## src/rtl/com_bus_arbiter_4core.sv

```systemverilog
// Coherence-bus arbiter for four cache wrappers: round-robin proc grants, nested snoop grants
// and a hold watchdog that raises a sticky error on a hung owner.
module com_bus_arbiter_4core #(
    parameter int NUM_CORES = 4,
    parameter int MAX_HOLD  = 256,
    parameter int CNT_W     = 9
) (
    input  logic                 clk,
    input  logic                 rst,
    input  logic [NUM_CORES-1:0] Com_Bus_Req_proc,
    input  logic [NUM_CORES-1:0] Com_Bus_Req_snoop,
    output logic [NUM_CORES-1:0] Com_Bus_Gnt_proc,
    output logic [NUM_CORES-1:0] Com_Bus_Gnt_snoop,
    output logic [1:0]           Bus_owner,
    output logic                 Bus_busy,
    output logic                 Arb_error
);

    // state      | meaning
    // IDLE       | no grant outstanding, arbitrate on next edge
    // PROC       | one core owns the bus for its own miss/upgrade
    // PROC_SNOOP | proc owner active plus a nested snoop responder
    // SNOOP      | only a snoop responder holds the bus
    typedef enum logic [1:0] {IDLE, PROC, PROC_SNOOP, SNOOP} state_t;

    localparam logic [CNT_W-1:0] HOLD_LIM = CNT_W'(MAX_HOLD);

    state_t                 state, state_nxt;
    logic [NUM_CORES-1:0]   gp_nxt, gs_nxt;
    logic [1:0]             owner_nxt, rr_ptr, rr_nxt, pick_idx;
    logic                   pick_vld;
    logic [CNT_W-1:0]       wd_cnt, wd_nxt;
    logic [NUM_CORES-1:0]   owner_oh, snoop_other;
    logic                   owner_req, holder_req;

    assign owner_oh    = NUM_CORES'(1) << Bus_owner;
    assign owner_req   = |(Com_Bus_Req_proc & owner_oh);
    assign holder_req  = |(Com_Bus_Req_snoop & Com_Bus_Gnt_snoop);
    assign snoop_other = Com_Bus_Req_snoop & ~owner_oh;

    // Round-robin scan starting at rr_ptr.
    always_comb begin
        pick_vld = 1'b0;
        pick_idx = 2'd0;
        for (int i = NUM_CORES - 1; i >= 0; i--) begin
            if (Com_Bus_Req_proc[2'(rr_ptr + 2'(i))]) begin
                pick_vld = 1'b1;
                pick_idx = 2'(rr_ptr + 2'(i));
            end
        end
    end

    always_comb begin
        state_nxt = state;
        gp_nxt    = Com_Bus_Gnt_proc;
        gs_nxt    = Com_Bus_Gnt_snoop;
        owner_nxt = Bus_owner;
        rr_nxt    = rr_ptr;
        case (state)
            IDLE: begin
                gp_nxt = '0;
                gs_nxt = '0;
                if (|Com_Bus_Req_snoop) begin
                    state_nxt = SNOOP;
                    gs_nxt    = Com_Bus_Req_snoop & (~Com_Bus_Req_snoop + NUM_CORES'(1));
                end else if (pick_vld) begin
                    state_nxt = PROC;
                    gp_nxt    = NUM_CORES'(1) << pick_idx;
                    owner_nxt = pick_idx;
                end
            end
            PROC: begin
                if (!owner_req) begin
                    state_nxt = IDLE;
                    gp_nxt    = '0;
                    rr_nxt    = Bus_owner + 2'd1;
                end else if (|snoop_other) begin
                    state_nxt = PROC_SNOOP;
                    gs_nxt    = snoop_other & (~snoop_other + NUM_CORES'(1));
                end
            end
            PROC_SNOOP: begin
                // Both dropping together ends the whole transaction.
                if (!holder_req && !owner_req) begin
                    state_nxt = IDLE;
                    gp_nxt    = '0;
                    gs_nxt    = '0;
                    rr_nxt    = Bus_owner + 2'd1;
                end else if (!holder_req) begin
                    state_nxt = PROC;
                    gs_nxt    = '0;
                end else if (!owner_req) begin
                    state_nxt = SNOOP;
                    gp_nxt    = '0;
                    rr_nxt    = Bus_owner + 2'd1;
                end
            end
            SNOOP: begin
                if (!holder_req) begin
                    state_nxt = IDLE;
                    gs_nxt    = '0;
                end
            end
            default: begin
                state_nxt = IDLE;
                gp_nxt    = '0;
                gs_nxt    = '0;
            end
        endcase
    end

    // Watchdog counts cycles the current grant pattern has been visible.
    always_comb begin
        wd_nxt = wd_cnt;
        if (!(|(gp_nxt | gs_nxt)))
            wd_nxt = '0;
        else if ((gp_nxt != Com_Bus_Gnt_proc) || (gs_nxt != Com_Bus_Gnt_snoop))
            wd_nxt = CNT_W'(1);
        else if (wd_cnt != HOLD_LIM)
            wd_nxt = wd_cnt + CNT_W'(1);
    end

    always_ff @(posedge clk) begin
        if (rst) begin
            state             <= IDLE;
            Com_Bus_Gnt_proc  <= '0;
            Com_Bus_Gnt_snoop <= '0;
            Bus_owner         <= 2'd0;
            Bus_busy          <= 1'b0;
            Arb_error         <= 1'b0;
            rr_ptr            <= 2'd0;
            wd_cnt            <= '0;
        end else begin
            state             <= state_nxt;
            Com_Bus_Gnt_proc  <= gp_nxt;
            Com_Bus_Gnt_snoop <= gs_nxt;
            Bus_owner         <= owner_nxt;
            Bus_busy          <= |(gp_nxt | gs_nxt);
            rr_ptr            <= rr_nxt;
            wd_cnt            <= wd_nxt;
            if (wd_nxt == HOLD_LIM)
                Arb_error <= 1'b1;
        end
    end

endmodule

```

## config.mk

```make
export PLATFORM = asap7
export DESIGN_NAME = com_bus_arbiter_4core
export DESIGN_NICKNAME = d
export VERILOG_FILES = /design/src/rtl/com_bus_arbiter_4core.sv
export SDC_FILE = /design/constraint.sdc
export NUM_CORES = 1
export LEC_CHECK = 0
export BUFFER_PORTS_ARGS = -buffer_cell BUFx2_ASAP7_75t_R
export CAP_MARGIN = 20
export CORE_MARGIN = 1
export CORE_UTILIZATION = 35
export CORNER = BC
export CTS_CLUSTER_SIZE = 24
export DETAILED_ROUTE_END_ITERATION = 10
export SYNTH_ARGS = -nofsm -noshare
export SYNTH_HDL_FRONTEND = slang
export SYNTH_SLANG_ARGS = --single-unit
export TNS_END_PERCENT = 100
```

## constraint.sdc

```tcl
# times in ps, capacitances in fF
create_clock -name clk -period 275 [get_ports clk]
set_input_delay 55 -clock clk [delete_from_list [all_inputs] [get_ports clk]]
set_output_delay 55 -clock clk [all_outputs]
set_load 1 [all_outputs]
```

## asap7_excerpts/config.mk

```make
# Excerpt of asap7/config.mk
# A value set with ?= is a default, which the design's own settings replace.
export DONT_USE_CELLS          = *x1p*_ASAP7* *xp*_ASAP7*
export DONT_USE_CELLS          += SDF* ICG*
export IO_PLACER_H             ?= M4
export IO_PLACER_V             ?= M5
export MIN_ROUTING_LAYER       ?= M2
export MIN_CLK_ROUTING_LAYER   ?= M4
export MAX_ROUTING_LAYER       ?= M7
```

## asap7_excerpts/tech.lef

```lef
# Excerpt of asap7/lef/asap7_tech_1x_201209.lef
LAYER M1
  TYPE ROUTING ;
  DIRECTION VERTICAL ;
  PITCH 0.036 ;
  WIDTH 0.018 ;
END M1
LAYER M2
  TYPE ROUTING ;
  DIRECTION HORIZONTAL ;
  WIDTH 0.018 ;
  PITCH 0.045 0.036 ;
END M2
LAYER M3
  TYPE ROUTING ;
  DIRECTION VERTICAL ;
  PITCH 0.036 ;
  WIDTH 0.018 ;
END M3
LAYER M4
  TYPE ROUTING ;
  DIRECTION HORIZONTAL ;
  PITCH 0.048 ;
  WIDTH 0.024 ;
END M4
LAYER M5
  TYPE ROUTING ;
  DIRECTION VERTICAL ;
  PITCH 0.048 ;
  WIDTH 0.024 ;
END M5
LAYER M6
  TYPE ROUTING ;
  DIRECTION HORIZONTAL ;
  PITCH 0.064 ;
  WIDTH 0.032 ;
END M6
LAYER M7
  TYPE ROUTING ;
  DIRECTION VERTICAL ;
  PITCH 0.064 ;
  WIDTH 0.032 ;
  TYPE ROUTING ;
  DIRECTION VERTICAL ;
END M7
# Excerpt of asap7/lef/asap7sc7p5t_28_R_1x_220121a.lef
SITE asap7sc7p5t
  CLASS CORE ;
  SIZE 0.054 BY 0.270 ;
END asap7sc7p5t
```

## asap7_excerpts/setRC.tcl

```tcl
# Excerpt of asap7/setRC.tcl
# kohm/um and fF/um, for estimates until the routed wires are extracted.
set_layer_rc -layer M2 -resistance 4.62311E-02 -capacitance 1.84542E-01
set_layer_rc -layer M3 -resistance 3.63251E-02 -capacitance 1.53955E-01
set_layer_rc -layer M4 -resistance 2.03083E-02 -capacitance 1.89434E-01
set_layer_rc -layer M5 -resistance 1.93005E-02 -capacitance 1.71593E-01
set_layer_rc -layer M6 -resistance 1.18619E-02 -capacitance 1.76146E-01
set_layer_rc -layer M7 -resistance 1.25311E-02 -capacitance 1.47030E-01
set_wire_rc -signal -resistance 3.23151E-02 -capacitance 1.73323E-01
set_wire_rc -clock -resistance 5.13971E-02 -capacitance 1.44549E-01
```

## asap7_excerpts/cells.lib

```liberty
/* Parts of the Liberty data used for synthesis and timing (excerpt, values as in the source). It
   holds, for a selection of cell families, the type with the most total area after synthesis of run
   1. It also covers part of the worst setup path after layout of run 1. Some of that path's arcs
   have their delay table, in full. Of an arc's conditions, only those that set its delay on the
   path are kept. The other tables are samples, cut to their first index points. All files have the
   units and conditions of the first. Everything else is left out. */
/* asap7/lib/NLDM/asap7sc7p5t_AO_RVT_FF_nldm_211120.lib.gz */
library (asap7sc7p5t_AO_RVT_FF_nldm_211120) {
  delay_model : table_lookup;
  capacitive_load_unit (1,ff);
  leakage_power_unit : "1pW";
  time_unit : "1ps";
  voltage_unit : "1V";
  nom_temperature : 0;
  nom_voltage : 0.77;
  operating_conditions (PVT_0P77V_0C) {
    process : 1;
    temperature : 0;
    voltage : 0.77;
  }
  lu_table_template (delay_template_7x7_x1) {
    variable_1 : input_net_transition;
    variable_2 : total_output_net_capacitance;
  }
  cell (AO22x2_ASAP7_75t_R) {
    area : 0.1458;
    pin (Y) {
      direction : output;
      function : "(A1 * A2) + (B1 * B2)";
      timing () {
        related_pin : "A2";
        timing_sense : positive_unate;
        timing_type : combinational;
        when : "(A1 * !B1 * B2)";
        cell_fall (delay_template_7x7_x1) {
          index_1 ("5, 10, 20, 40, 80, 160, 320");
          index_2 ("1.44, 2.88, 5.76, 11.52, 23.04, 46.08, 92.16");
          values ( \
            "18.6396, 21.1547, 25.3028, 32.551, 46.1926, 73.0182, 126.509", \
            "19.7787, 22.2858, 26.4425, 33.723, 47.3712, 74.196, 127.685", \
            "22.0403, 24.5384, 28.6781, 35.8588, 49.4978, 76.3142, 129.798", \
            "25.7284, 28.3092, 32.5235, 39.8767, 53.5751, 80.4097, 133.888", \
            "31.2185, 33.9721, 38.3532, 45.8211, 59.6102, 86.5007, 139.993", \
            "39.3826, 42.3197, 46.9387, 54.5775, 68.4304, 95.3977, 148.972", \
            "51.2522, 54.545, 59.5491, 67.5704, 81.7158, 108.709, 162.355" \
          );
        }
      }
    }
    pin (A1) {
      direction : input;
      capacitance : 0.572704;
    }
    pin (A2) {
      direction : input;
      capacitance : 0.622443;
    }
    pin (B1) {
      direction : input;
      capacitance : 0.609381;
    }
    pin (B2) {
      direction : input;
      capacitance : 0.648766;
    }
  }
}
/* asap7/lib/NLDM/asap7sc7p5t_OA_RVT_FF_nldm_211120.lib.gz */
library (asap7sc7p5t_OA_RVT_FF_nldm_211120) {
  cell (OA21x2_ASAP7_75t_R) {
    area : 0.10206;
    leakage_power () {
      value : 118.393;
    }
    pin (Y) {
      direction : output;
      function : "(A1 * B) + (A2 * B)";
    }
    pin (A1) {
      direction : input;
      capacitance : 0.618357;
    }
    pin (A2) {
      direction : input;
      capacitance : 0.64849;
    }
    pin (B) {
      direction : input;
      capacitance : 0.636321;
    }
  }
}
/* asap7/lib/NLDM/asap7sc7p5t_SIMPLE_RVT_FF_nldm_211120.lib.gz */
library (asap7sc7p5t_SIMPLE_RVT_FF_nldm_250407) {
  lu_table_template (delay_template_7x7) {
    variable_1 : input_net_transition;
    variable_2 : total_output_net_capacitance;
  }
  cell (NAND2x1_ASAP7_75t_R) {
    area : 0.08748;
    cell_leakage_power : 73.0228;
    leakage_power () {
      value : 73.0228;
    }
    pin (Y) {
      direction : output;
      function : "(!A) + (!B)";
    }
    pin (A) {
      direction : input;
      capacitance : 1.07898;
    }
    pin (B) {
      direction : input;
      capacitance : 1.08055;
    }
  }
  cell (NOR2x1_ASAP7_75t_R) {
    area : 0.08748;
    cell_leakage_power : 45.8729;
    leakage_power () {
      value : 45.8729;
    }
    pin (Y) {
      direction : output;
      function : "(!A * !B)";
    }
    pin (A) {
      direction : input;
      capacitance : 1.08944;
    }
    pin (B) {
      direction : input;
      capacitance : 1.10419;
    }
  }
  cell (OR4x1_ASAP7_75t_R) {
    area : 0.10206;
    pin (Y) {
      direction : output;
      function : "(A) + (B) + (C) + (D)";
      timing () {
        related_pin : "A";
        timing_sense : positive_unate;
        timing_type : combinational;
        cell_fall (delay_template_7x7) {
          index_1 ("5, 10, 20, 40, 80, 160, 320");
          index_2 ("0.72, 1.44, 2.88, 5.76, 11.52, 23.04, 46.08");
          values ( \
            "21.6998, 24.5747, 29.284, 37.2037, 51.3206, 78.2612, 131.569", \
            "22.7491, 25.6279, 30.3266, 38.2458, 52.3677, 79.3021, 132.608", \
            "25.4538, 28.3186, 33.0125, 40.9382, 55.0602, 81.9959, 135.314", \
            "30.3312, 33.297, 38.0753, 46.0905, 60.2347, 87.1943, 140.498", \
            "37.6556, 40.5978, 45.3613, 53.4889, 67.9403, 95.1434, 148.431", \
            "48.9856, 52.0806, 56.9736, 65.1252, 79.5009, 106.748, 160.398", \
            "67.2928, 70.6477, 75.931, 84.2752, 98.6505, 125.812, 179.486" \
          );
        }
      }
    }
    pin (A) {
      direction : input;
      capacitance : 0.65693;
    }
    pin (B) {
      direction : input;
      capacitance : 0.613645;
    }
    pin (C) {
      direction : input;
      capacitance : 0.612334;
    }
    pin (D) {
      direction : input;
      capacitance : 0.630443;
    }
  }
}
/* asap7/lib/NLDM/asap7sc7p5t_SEQ_RVT_FF_nldm_220123.lib */
library (asap7sc7p5t_SEQ_RVT_FF_nldm_220123) {
  power_lut_template (passive_power_template_7x1) {
    variable_1 : input_transition_time;
  }
  cell (DFFHQNx1_ASAP7_75t_R) {
    area : 0.2916;
    leakage_power () {
      value : 150.698;
    }
    pin (QN) {
      direction : output;
      function : "IQN";
    }
    pin (CLK) {
      direction : input;
      capacitance : 0.52201;
      internal_power () {
        when : "(!D * !QN)";
        fall_power (passive_power_template_7x1) {
          index_1 ("5, 10, 20");
          values ( \
            "0.729938, 0.724046, 0.718802" \
          );
        }
      }
    }
    pin (D) {
      direction : input;
      capacitance : 0.62135;
    }
    ff (IQN,IQNN) {
      clocked_on : "CLK";
      next_state : "!D";
    }
  }
}
```

== The excerpt's cells in the synthesized netlist of run 1 ==
{| class="wikitable"
|+ Cells by type
! cell type !! count !! total area (um2)
|-
| DFFHQNx1 || 25 || 7.290
|-
| OA21x2 || 18 || 1.837
|-
| NAND2x1 || 17 || 1.487
|-
| NOR2x1 || 16 || 1.400
|-
| OR4x1 || 6 || 0.612
|-
| types not in the excerpt (37) || 150 || 15.032
|-
| total || 232 || 27.658
|}

== Cell delays on the worst setup path of the routed design of run 1 ==
With extracted wires. A load is pins plus wire; the timer also models wire resistance, so a delay can differ from the table's value at that load.

* Path type: reg-to-reg
* Launch clock arrival: 38.8 ps

{| class="wikitable"
|+ Arc by arc
! cell type !! timing arc !! edge in and out !! wire delay to the input (ps) !! slew at the input (ps) !! fanout !! load (fF) !! arc delay (ps) !! arrival at the output (ps)
|-
| DFFHQNx2 || CLK->QN || rise->fall || 0.0 || 36.1 || 5 || 5.38 || 56.8 || 95.6
|-
| BUFx3 || A->Y || fall->fall || 0.6 || 28.5 || 2 || 1.24 || 18.6 || 114.8
|-
| OA211x2 || A2->Y || fall->fall || 0.1 || 6.2 || 4 || 3.64 || 26.4 || 141.2
|-
| OR4x1 || A->Y || fall->fall || 0.4 || 17.2 || 1 || 0.74 || 24.8 || 166.4
|-
| OA211x2 || B->Y || fall->fall || 0.1 || 10.0 || 2 || 1.56 || 27.4 || 193.8
|-
| OA22x2 || A2->Y || fall->fall || 0.2 || 11.4 || 3 || 2.15 || 20.6 || 214.6
|-
| AO22x2 || A2->Y || fall->fall || 0.2 || 10.6 || 2 || 1.37 || 19.8 || 234.6
|-
| OR5x1 || D->Y || fall->fall || 0.1 || 8.1 || 2 || 1.27 || 34.0 || 268.7
|-
| OR5x1 || B->Y || fall->fall || 0.1 || 14.3 || 1 || 1.16 || 31.4 || 300.1
|-
| AOI21x1 || A2->Y || fall->rise || 0.1 || 13.7 || 1 || 0.69 || 9.3 || 309.6
|}

* Data arrival time: 309.6 ps
* Data required time: 302.4 ps
* Setup slack: -7.2 ps

==> results of run 1 <==
==> worst max-delay path by stage <==
stage | to | slack (ps) | cells after the start
finish | Arb_error | -7 | 9
global route | wd_cnt[7] | -14 | 9
CTS | Arb_error | -9 | 10
detailed placement | wd_cnt[6] | -24 | 10
global placement | wd_cnt[6] | -23 | 10
floorplan | Arb_error | -13 | 10
==> timing repair <==
action	4_1_cts	5_1_grt
pin swaps	10	8
setup buffers	2	2
gates resized for setup	4	3
endpoints found under the setup margin	9	9
==> sequential cells by signal, summed over array words and instances, names as in the netlist <==
signal             flops
wd_cnt                 9
Com_Bus_Gnt_snoop      4
rr_ptr                 2
Bus_busy               1
state                  2
Arb_error              1
Bus_owner              2
Com_Bus_Gnt_proc       4
==> metal layers <==
| layer | wire, microns | GRT usage, % | part of all wire, % | vias up |
|---|---|---|---|---|
| M2 | 270 | 15.7 | 46 | 1242 |
| M6 | 0 | 0 | 0 | 0 |
| M4 | 40 | 1.27 | 6.8 | 11 |
| M7 | 0 | 0 | 0 | - |
| M1 | - | - | - | 977 |
| M3 | 269 | 11.3 | 46 | 98 |
| M5 | 10 | 1.35 | 1.7 | 0 |
==> synth_stat cells (2+ instances only) <==
master	count
INVx1	27
DFFHQNx1	25
OA21x2	18
NAND2x1	17
NOR2x1	16
AO21x1	12
OA211x2	12
AND2x2	11
AND3x1	11
OAI21x1	7
OR3x1	7
OR3x2	7
OR4x1	6
AND3x2	5
AOI21x1	4
BUFx6f	4
OR2x2	4
AO221x1	3
OR5x1	3
XOR2x2	3
AND4x1	2
AOI22x1	2
BUFx3	2
INVx2	2
NOR3x1	2
OA31x2	2
OR3x4	2
XNOR2x2	2
==> worst register-to-register path, delay by kind of cell, from the launching register on <==
kind                   cells  stage delay (ps)
AO/OA/AOI/OAI              5              104
AND/OR/NAND/NOR            3               91
flip-flops                 1               57
buffers and inverters      1               19
==> through the flow <==
step,cells,setup WS [ps]
detailed placement,368,-24.5
global placement,368,-22.9
floorplan,232,-13.0
CTS,374,-9.32
finish,376,-7.21
global route,376,-14.1
==> area by class of cell <==
class	count	area share [%]
well taps	64	5.10
multi-input cells	170	49.7
repair buffers	84	19.9
clock buffers	4	1.79
flip-flops and latches	25	20.0
inverters	29	3.55
==> power groups by stage <==
| stage | logic (mW) | registers, mW | clock network, mW |
|---|---|---|---|
| floorplan | 0.182 | 0.176 | 0 |
| global placement | 0.258 | 0.176 | 0 |
| detailed placement | 0.258 | 0.176 | 0 |
| CTS | 0.262 | 0.171 | 0.112 |
| global route | 0.276 | 0.172 | 0.117 |
| finish | 0.266 | 0.171 | 0.111 |
==> logic make-up (layout without fill, tap and decap cells) <==
group,count (synthesis),in the layout,synth area share [%]
XOR/XNOR,5,5,2.90
AND/OR/NAND/NOR,99,99,35.0
buffers and inverters,37,117,8.22
AO/OA/AOI/OAI,65,65,27.0
adder cells (fa/ha/maj),1,1,0.474
flip-flops,25,25,26.4
==> summary.txt, run 1 <==
Run status
  – Status: finished, violations left
  – Violated checks: setup timing

Clock network
  – H-tree depth: 1
  – Worst-path clk slew: roughly 36 ps
  – Clock Root Buffer: BUFx2
  – Max Root-Sink Buffers: 2
  – CTS tree: done
  – Clk sink count: 25
  – Cts-stage hold buffer count: 0
  – Clk Latency, worst-skew pair: between 30 and 40 ps
  – TritonCTS Buffers: 3

Floorplanning
  – Die extent in y: 10.9 microns
  – Die Span X: 10.9 microns
  – Core footprint: ~77 sq um
  – Cell row count: 32
  – Die Area: about 120 sq um
  – Initial core utilization: approximately 36%
  – Number of placed I/O pins: 22

Global route
  – Vias in the first global route: between 2000 and 2500
  – Largest net degree at the start of global routing: 16
  – Wire length of the first global-routing pass: 975 microns
  – Total grt overflow: 0
  – Aggregate global-route resource usage: between 6 and 7%

Worst hold path
  – WHS Path Cells: 1
  – Worst Hold Class: flop to flop
  – WHS Endpoint: Arb_error
  – Hold path start: Arb_error

Layout
  – Final net count: between 300 and 400
  – Diodes inserted: 0
  – Fill count: 433
  – Multi-input gate area: about 18 sq um
  – Util after Layout: a little under half
  – Sequential Area: approximately 7.3 sq um
  – Design area: 36.6 sq um
  – Synthesis-to-finish area growth: 32.3%
  – Commonest non-fill, non-tap cell in the layout: BUFx3
  – Commonest cells after routing, fill and taps aside: BUFx3, INVx1, DFFHQNx1, BUFx2, OA21x2
  – Share of layout cells above drive strength 1: ~54%

Critical path
  – Critical Path End Type: flop
  – Worst setup path startpoint: Bus_owner[0]
  – Slowest cell on crit path: DFFHQNx2
  – Worst path top cell family by delay: compound AO/OA/AOI/OAI gates
  – Critical path launch point type: flop
  – CP Max Fanout: 5
  – Crit path required time: between 300 and 400 ps
  – R2R depth: 9
  – Worst reg2reg startpoint: Bus_owner[0]
  – Reg2reg setup slack: -7 ps
  – Worst EP arrival: a little over 300 ps
  – Cells along the critical path: BUFx3, OA211x2, OR4x1, OA211x2, OA22x2, AO22x2, OR5x1, OR5x1, AOI21x1
  – Buf+Inv Stages, Crit Path: 1
  – Crit Reg-Reg Endpoint: Arb_error
  – Largest stage delay, worst path: about 57 ps
  – Crit path kind: flop to flop

Logic synthesis
  – Mean post-synth cell area: ~0.12 sq um
  – Async set-reset flop share out of synthesis: 0%
  – Post-synth top area share: around a quarter
  – Most used DFF post-synth: DFFHQNx1
  – Syn nets: 242
  – Largest cells by area after synthesis: DFFHQNx1, OA21x2, NAND2x1
  – Distinct cell type count after synthesis: 42
  – Post-Syn Instances: approximately 230
  – YS warnings: 1
  – Cell Area, Synth: 27.7 sq um
  – Synth Register Bits: 25
  – Cell taking the most area after synthesis: DFFHQNx1
  – Sequential area share after synthesis: between 20% and 30%

Drt
  – First-pass DRT Iterations: 3
  – Routed Antenna Nets: 0
  – Iter 0 DRT Violations: 27
  – Wirelength, routed: ~590 microns
  – Wire per inst: roughly 1.6 microns
  – Vias per inst: slightly above 6
  – # DRC: 0
  – Via count: 2328

Power
  – Gate power share: approximately 49%
  – P_leak: about 26 nW
  – Cell-internal power: about 370 uW
  – Clock share of power: roughly 20%
  – Total chip power: 548 uW
  – Psw: about 180 uW
  – Switch share: about a third
  – Peak supply drop: 0.00393 V
  – Pwr Density: between 10000 and 15000 nW/um^2
  – Flop pwr share: between 30% and 40%

STA
  – Final setup fails: 8
  – Fmax: roughly 3.5 GHz
  – Tcrit/Tclk final: 103%
  – RSZ-0062 raised after global routing: true
  – Fin. Hold Viols: 0
  – Worst relative slew slack: about four fifths
  – Setup WS post-layout: -7.21 ps
  – Tmin final: ~280 ps
  – Clk_skew: 3.77 ps
  – Final setup TNS: -40.2 ps
  – Least-Margin Pin Slew: about 61 ps
  – Count of final max-slew check failures: 0
  – Hold WS: a little under 40 ps

Run
  – Max_cap viols: 0

Placement
  – Gp weighted congestion: between 0.5 and 0.6
  – Area of placed instances: around 35 sq um
  – I/O Buffers: 21
  – Detailed Place HPWL: ~470 microns
(Power assumes the default switching activity.)
==> inputs of run 2 (changes only) <==
--- a/config.mk
+++ b/config.mk
@@ -5,11 +5,13 @@
 export SDC_FILE = /design/constraint.sdc
 export NUM_CORES = 1
 export LEC_CHECK = 0
+export ABC_AREA = 1
 export BUFFER_PORTS_ARGS = -buffer_cell BUFx2_ASAP7_75t_R
 export CAP_MARGIN = 20
 export CORE_MARGIN = 1
 export CORE_UTILIZATION = 35
 export CORNER = BC
+export CTS_CLUSTER_DIAMETER = 30
 export CTS_CLUSTER_SIZE = 24
 export DETAILED_ROUTE_END_ITERATION = 10
 export SYNTH_ARGS = -nofsm -noshare
==> run 2 against run 1 <==
Highest routed layer unchanged. Non-clock buffer count rose by 14. Critical endpoint unchanged. The flow still finishes with violations (setup timing). Flip-flop and latch count did not move. Count of clock-buffer cells in the layout is the same.
==> summary.txt, run 2 <==
Logic synthesis
  – Sequential area share after synthesis: a little under a fifth
  – Most used DFF post-synth: DFFHQNx1
  – Distinct cell type count after synthesis: 35
  – Cell taking the most area after synthesis: DFFHQNx1
  – Post-synth top area share: between 10% and 20%
  – Syn nets: approximately 350
  – Post-Syn Instances: between 300 and 400
  – Synth Register Bits: 25
  – Largest cells by area after synthesis: DFFHQNx1, OAI21x1, NOR2x1
  – Commonest cells post-synth: INVx1, NOR2x1, NAND2x1
  – Cell Area, Synth: slightly below 40 sq um
  – Mean post-synth cell area: 0.114 sq um
  – Async set-reset flop share out of synthesis: 0%
  – YS warnings: 1
  – Most frequent cell after synthesis: INVx1

Floorplanning
  – Die Area: between 150 and 200 sq um
  – Die Span X: 12.5 microns
  – Die extent in y: about 13 microns
  – Number of placed I/O pins: 22
  – Cell row count: 38
  – Core footprint: approximately 110 sq um
  – Initial core utilization: between 30 and 40%

Layout
  – Sequential Area: 7.29 sq um
  – Commonest cells after routing, fill and taps aside: BUFx3, INVx1, NOR2x1
  – Util after Layout: between 40% and 50%
  – Multi-input gate area: about 28 sq um
  – Diodes inserted: 0
  – Final net count: 449
  – Fill count: 594
  – Final Non-Filler Cells: ~500
  – Share of layout cells above drive strength 1: roughly 40%
  – Top reg by flops: wd_cnt
  – Largest register FFs: 9
  – Top flop regs: wd_cnt (9), Com_Bus_Gnt_proc (4), Com_Bus_Gnt_snoop (4)
  – Synthesis-to-finish area growth: 27.3%
  – Commonest non-fill, non-tap cell in the layout: BUFx3

Clock network
  – Worst-path clk slew: ~33 ps
  – TritonCTS Buffers: 3
  – Clk sink count: 25
  – CTS tree: done
  – H-tree depth: 1
  – Clk Latency, worst-skew pair: approximately 38 ps
  – Cts-stage hold buffer count: 0
  – Clock Root Buffer: BUFx2
  – Max Root-Sink Buffers: 2

Global route
  – Vias in the first global route: around 2800
  – Largest net degree at the start of global routing: 17
  – Aggregate global-route resource usage: roughly 6.0%
  – Total grt overflow: 0
  – Wire length of the first global-routing pass: about 1300 microns

STA
  – Least-Margin Pin Slew: 80.9 ps
  – Tmin final: 294 ps
  – Worst relative slew slack: about three quarters
  – Count of final max-slew check failures: 0
  – Clk_skew: between 3 and 4 ps
  – Setup WS post-layout: -18.6 ps
  – Final setup TNS: -156 ps
  – Tcrit/Tclk final: 107%
  – RSZ-0062 raised after global routing: true
  – Hold WS: 32.5 ps
  – Final setup fails: 11
  – Fmax: about 3.4 GHz
  – Fin. Hold Viols: 0

Power
  – Peak supply drop: 0.00662 V
  – Total chip power: 1.06 mW
  – P_leak: between 30 and 40 nW
  – Pwr Density: approximately 21000 nW/um^2

Placement
  – Gp weighted congestion: 0.558
  – I/O Buffers: 21
  – Detailed Place HPWL: approximately 660 microns
  – DP Cell Count: between 500 and 600

Drt
  – First-pass DRT Iterations: 3
  – Wire per inst: 1.42 microns
  – Vias per inst: 5.66
  – # DRC: 0
  – Wirelength, routed: between 700 and 800 microns
  – Iter 0 DRT Violations: 33
  – Routed Antenna Nets: 0
  – Via count: ~2900

Critical path
  – Worst EP arrival: 322 ps
  – Crit path kind: flop to flop
  – Cells along the critical path: BUFx6f, NAND2x1, NAND2x1, NOR2x2, NAND2x1, AND2x4, BUFx6f, OAI21x1, OAI21x1, NOR2x2, NAND2x2, NOR2x2, INVx3, NAND3x2, NOR3x2, NAND3x1, AOI21x1
  – Critical Path End Type: flop
  – Largest stage delay, worst path: between 50 and 60 ps
  – Reg2reg setup slack: -19 ps
  – CP Max Fanout: 8
  – Critical path launch point type: flop
  – Slowest cell on crit path: DFFHQNx1
  – Crit path required time: 303 ps

Run status
  – Violated checks: setup timing
  – Status: finished, violations left

Worst hold path
  – Worst Hold Class: input port to flop

Run
  – Max_cap viols: 0
run 2: changes by cell type after synthesis, moves of 8 or more:
cell / before / now
AND3x1: 11 / 19
NOR2x1: 16 / 39
NAND2x1: 17 / 38
OA21x2: 18 / 9
INVx1: 27 / 55
OAI21x1: 7 / 32
NAND3x1: 0 / 12
OA211x2: 12 / 2
AOI21x1: 4 / 29
run 2: per-layer routing:
layer  wire (microns)  GRT usage (%)
M7                  0              0
M6                  0              0
M5                  8          0.870
M2                300           13.7
M3                390           13.0
M4                 28           1.21
run 2: what timing repair did:
action	in CTS	in global routing
pin swaps	14	4
setup buffers	3	1
resized for setup	3	2
setup endpoints to repair	11	11
run 2: layout make-up:
cell class	instances	area share, %
multi-input combinational	245	55.9
timing repair buffer	98	17.6
sequential	25	14.7
inverter	66	6.35
tap	76	4.47
clock buffer	4	0.912
run 2: critical path, delay by kind of cell (launching register included):
| kind | cells | cell delay [ps] |
|---|---|---|
| AND/OR/NAND/NOR | 11 | 139 |
| buffers and inverters | 3 | 45 |
| AO/OA/AOI/OAI | 3 | 43 |
| flip-flops | 1 | 52 |
run 2: power by group:
group / leakage [nW] / internal [mW] / total (mW) / switching (mW)
clock network: 0.359 / 0.0398 / 0.0838 / 0.0440
registers: 4.08 / 0.173 / 0.197 / 0.0244
logic: 30.0 / 0.347 / 0.780 / 0.433
total: 34.4 / 0.559 / 1.06 / 0.502
run 2: per-stage QoR:
step | worst slack [ps] | cell area, sq um
floorplan | -11.0 | 38.9
global placement | -24.7 | 48.6
detailed placement | -28.0 | 48.6
CTS | -19.6 | 49.5
global route | -36.2 | 49.6
finish | -18.6 | 49.6
run 2: cells by family (layout without fill, tap and decap cells):
kind of cell | count (synthesis) | in the layout | share of synthesized area [%]
AO/OA/AOI/OAI | 86 | 86 | 25.2
buffers and inverters | 73 | 168 | 10.5
flip-flops | 25 | 25 | 18.7
XOR/XNOR | 11 | 11 | 4.64
AND/OR/NAND/NOR | 148 | 148 | 41.0
run 2: worst paths after layout:
| kind | depth (start not counted) | startpoint | end |
|---|---|---|---|
| setup reg to reg | 17 | rr_ptr[0] | Arb_error |
| hold reg to reg | 1 | Arb_error | Arb_error |
| hold / removal | 2 | rst | Arb_error |
| setup / recovery | 17 | rr_ptr[0] | Arb_error |
==> inputs of run 3 (changes only) <==
--- a/config.mk
+++ b/config.mk
@@ -7,7 +7,6 @@
 export LEC_CHECK = 0
 export ABC_AREA = 1
 export BUFFER_PORTS_ARGS = -buffer_cell BUFx2_ASAP7_75t_R
-export CAP_MARGIN = 20
 export CORE_MARGIN = 1
 export CORE_UTILIZATION = 35
 export CORNER = BC
==> constraint.sdc (replaced) <==
# times in ps, capacitances in fF
create_clock -name clk -period 275 [get_ports clk]
set_input_delay 41.25 -clock clk [delete_from_list [all_inputs] [get_ports clk]]
set_output_delay 41.25 -clock clk [all_outputs]
set_load 1 [all_outputs]
==> run 3 against run 2 <==
The flow still finishes with violations (setup timing). Clock skew grew 1.2 ps. Via count is 0.45% higher. Utilization is 0.38 points higher.
==> summary.txt, run 3 (same netlist as run 2, synthesis figures left out) <==
Run status
  – Status: finished, violations left
  – Violated checks: setup timing

Clock network
  – Clock Root Buffer: BUFx2
  – CTS tree: done
  – H-tree depth: 1
  – Worst-path clk slew: about 34 ps
  – TritonCTS Buffers: 3
  – Clk sink count: 25
  – Clk Latency, worst-skew pair: between 30 and 40 ps
  – Cts-stage hold buffer count: 0
  – Max Root-Sink Buffers: 2

Drt
  – Vias per inst: 5.65
  – Iter 0 DRT Violations: 28
  – M2 Wirelength: a little over 300 microns
  – Via count: between 2000 and 3000
  – Routed Antenna Nets: 0
  – Routed length on M3: 401 microns
  – # DRC: 0
  – Wire per inst: between 1 and 1.5 microns
  – Wirelength, routed: 748 microns
  – First-pass DRT Iterations: 3
  – M4 wire length: approximately 34 microns

Layout
  – Commonest cells after routing, fill and taps aside: BUFx3, INVx1, NOR2x1
  – Top flop regs: wd_cnt (9), Com_Bus_Gnt_proc (4), Com_Bus_Gnt_snoop (4)
  – Largest register FFs: 9
  – Diodes inserted: 0
  – Final net count: between 400 and 500
  – Top reg by flops: wd_cnt
  – Synthesis-to-finish area growth: 28.3%
  – Fill count: between 500 and 600
  – Share of layout cells above drive strength 1: between 40% and 50%
  – Design area: approximately 50 sq um
  – Commonest non-fill, non-tap cell in the layout: BUFx3

Run
  – Max_cap viols: 0

Critical path
  – Buf+Inv Stages, Crit Path: 2
  – Crit Reg-Reg Endpoint: Arb_error
  – Slowest cell on crit path: DFFHQNx1
  – Crit path required time: approximately 300 ps
  – Crit path kind: flop to flop
  – Critical Path End Type: flop
  – CP Max Fanout: 7
  – Reg2reg setup slack: -19 ps
  – Largest stage delay, worst path: ~50 ps
  – Worst EP arrival: between 300 and 400 ps
  – Worst path top cell family by delay: compound AO/OA/AOI/OAI gates
  – R2R depth: 16
  – Critical path launch point type: flop
  – Cells along the critical path: BUFx3, XOR2x1, AOI21x1, NOR2x1, OAI21x1, NOR2x1, OAI21x1, OAI21x1, BUFx6f, NOR2x2, NAND2x2, NOR2x2, NOR3x2, AOI21x1, NAND3x1, AOI21x1
  – Worst reg2reg startpoint: rr_ptr[0]

Placement
  – Pre-CTS setup slack: -17.2 ps
  – Detailed Place HPWL: roughly 660 microns
  – Gp weighted congestion: ~0.55
  – I/O Buffers: 21
  – Area of placed instances: 48.3 sq um

Floorplanning
  – Core footprint: between 100 and 150 sq um
  – Cell row count: 38
  – Number of placed I/O pins: 22
  – Die Area: ~160 sq um
  – Die Span X: between 10 and 15 microns
  – Initial core utilization: between 30% and 40%
  – Die extent in y: approximately 13 microns

STA
  – Hold WS: 19.9 ps
  – Clk_skew: approximately 4.4 ps
  – Final setup TNS: -52.8 ps
  – Fin. Hold Viols: 0
  – Final setup fails: 10
  – Count of final max-slew check failures: 0
  – Tcrit/Tclk final: 107%
  – Tmin final: 294 ps
  – Setup WS post-layout: -18.6 ps
  – Worst relative slew slack: 75.5%
  – Fmax: between 3 and 4 GHz
  – RSZ-0062 raised after global routing: true
  – Least-Margin Pin Slew: roughly 80 ps

Global route
  – Largest net degree at the start of global routing: 17
  – Wire length of the first global-routing pass: 1310 microns
  – Total grt overflow: 0
  – Aggregate global-route resource usage: 6.19%
  – Vias in the first global route: about 2900

Power
  – Pwr Density: approximately 21000 nW/um^2
  – Peak supply drop: about 0.0072 V
  – P_leak: about 35 nW

Worst hold path
  – Worst Hold Class: input port to flop
  – WHS Endpoint: Arb_error
  – WHS Path Cells: 2
  – Hold path start: rst
[run 3: changes by cell type in the layout (fill, tap and decap cells not counted), sizes merged]
cell,previous run,this run
BUF,102,105
[run 3: where the power goes]
group	total (mW)	internal, mW	switching, mW
Sequential	0.198	0.173	0.0250
Combinational	0.773	0.337	0.436
Clock	0.0836	0.0399	0.0437
Total	1.05	0.550	0.505
[run 3: final cells by class]
| class | instances | area (sq um) | area share (%) |
|---|---|---|---|
| multi-input cells | 245 | 27.9 | 55.9 |
| repair buffers | 101 | 8.94 | 17.9 |
| flip-flops and latches | 25 | 7.29 | 14.6 |
| inverters | 66 | 3.16 | 6.33 |
| well taps | 76 | 2.22 | 4.43 |
| clock buffers | 4 | 0.452 | 0.904 |
[run 3: stage by stage]
stage                     util [%]  std cells  power (mW)
after global placement        44.9        504       0.953
after detailed placement      44.9        504       0.960
final                         46.5        517        1.05
after global routing          46.5        517        1.10
after CTS                     46.4        516        1.06
after floorplan                  -        343       0.767
[run 3: per-layer routing]
layer	share of wire [%]	vias to the layer above	GRT usage (%)
M7	0	-	0
M1	-	1280	-
M2	41	1558	13.8
M5	0.94	0	0.793
M6	0	0	0
M4	4.5	12	1.39
M3	54	71	13.6
[run 3: worst max path at each step]
stage / endpoint / start / slack (ps) / cells after the start
floorplan: Arb_error / rr_ptr[0] / -10 / 17
global placement: Arb_error / Com_Bus_Req_proc[2] / -14 / 19
detailed placement: Arb_error / rr_ptr[0] / -17 / 15
CTS: Arb_error / rr_ptr[0] / -19 / 16
global route: Arb_error / rr_ptr[0] / -32 / 16
finish: Arb_error / rr_ptr[0] / -19 / 16
[run 3: what timing repair did]
action | CTS | global route
pin swaps | 15 | 2
endpoints found under the setup margin | 10 | 11
cloned | 0 | 0
gates resized for setup | 6 | 0
setup buffers | 9 | 1
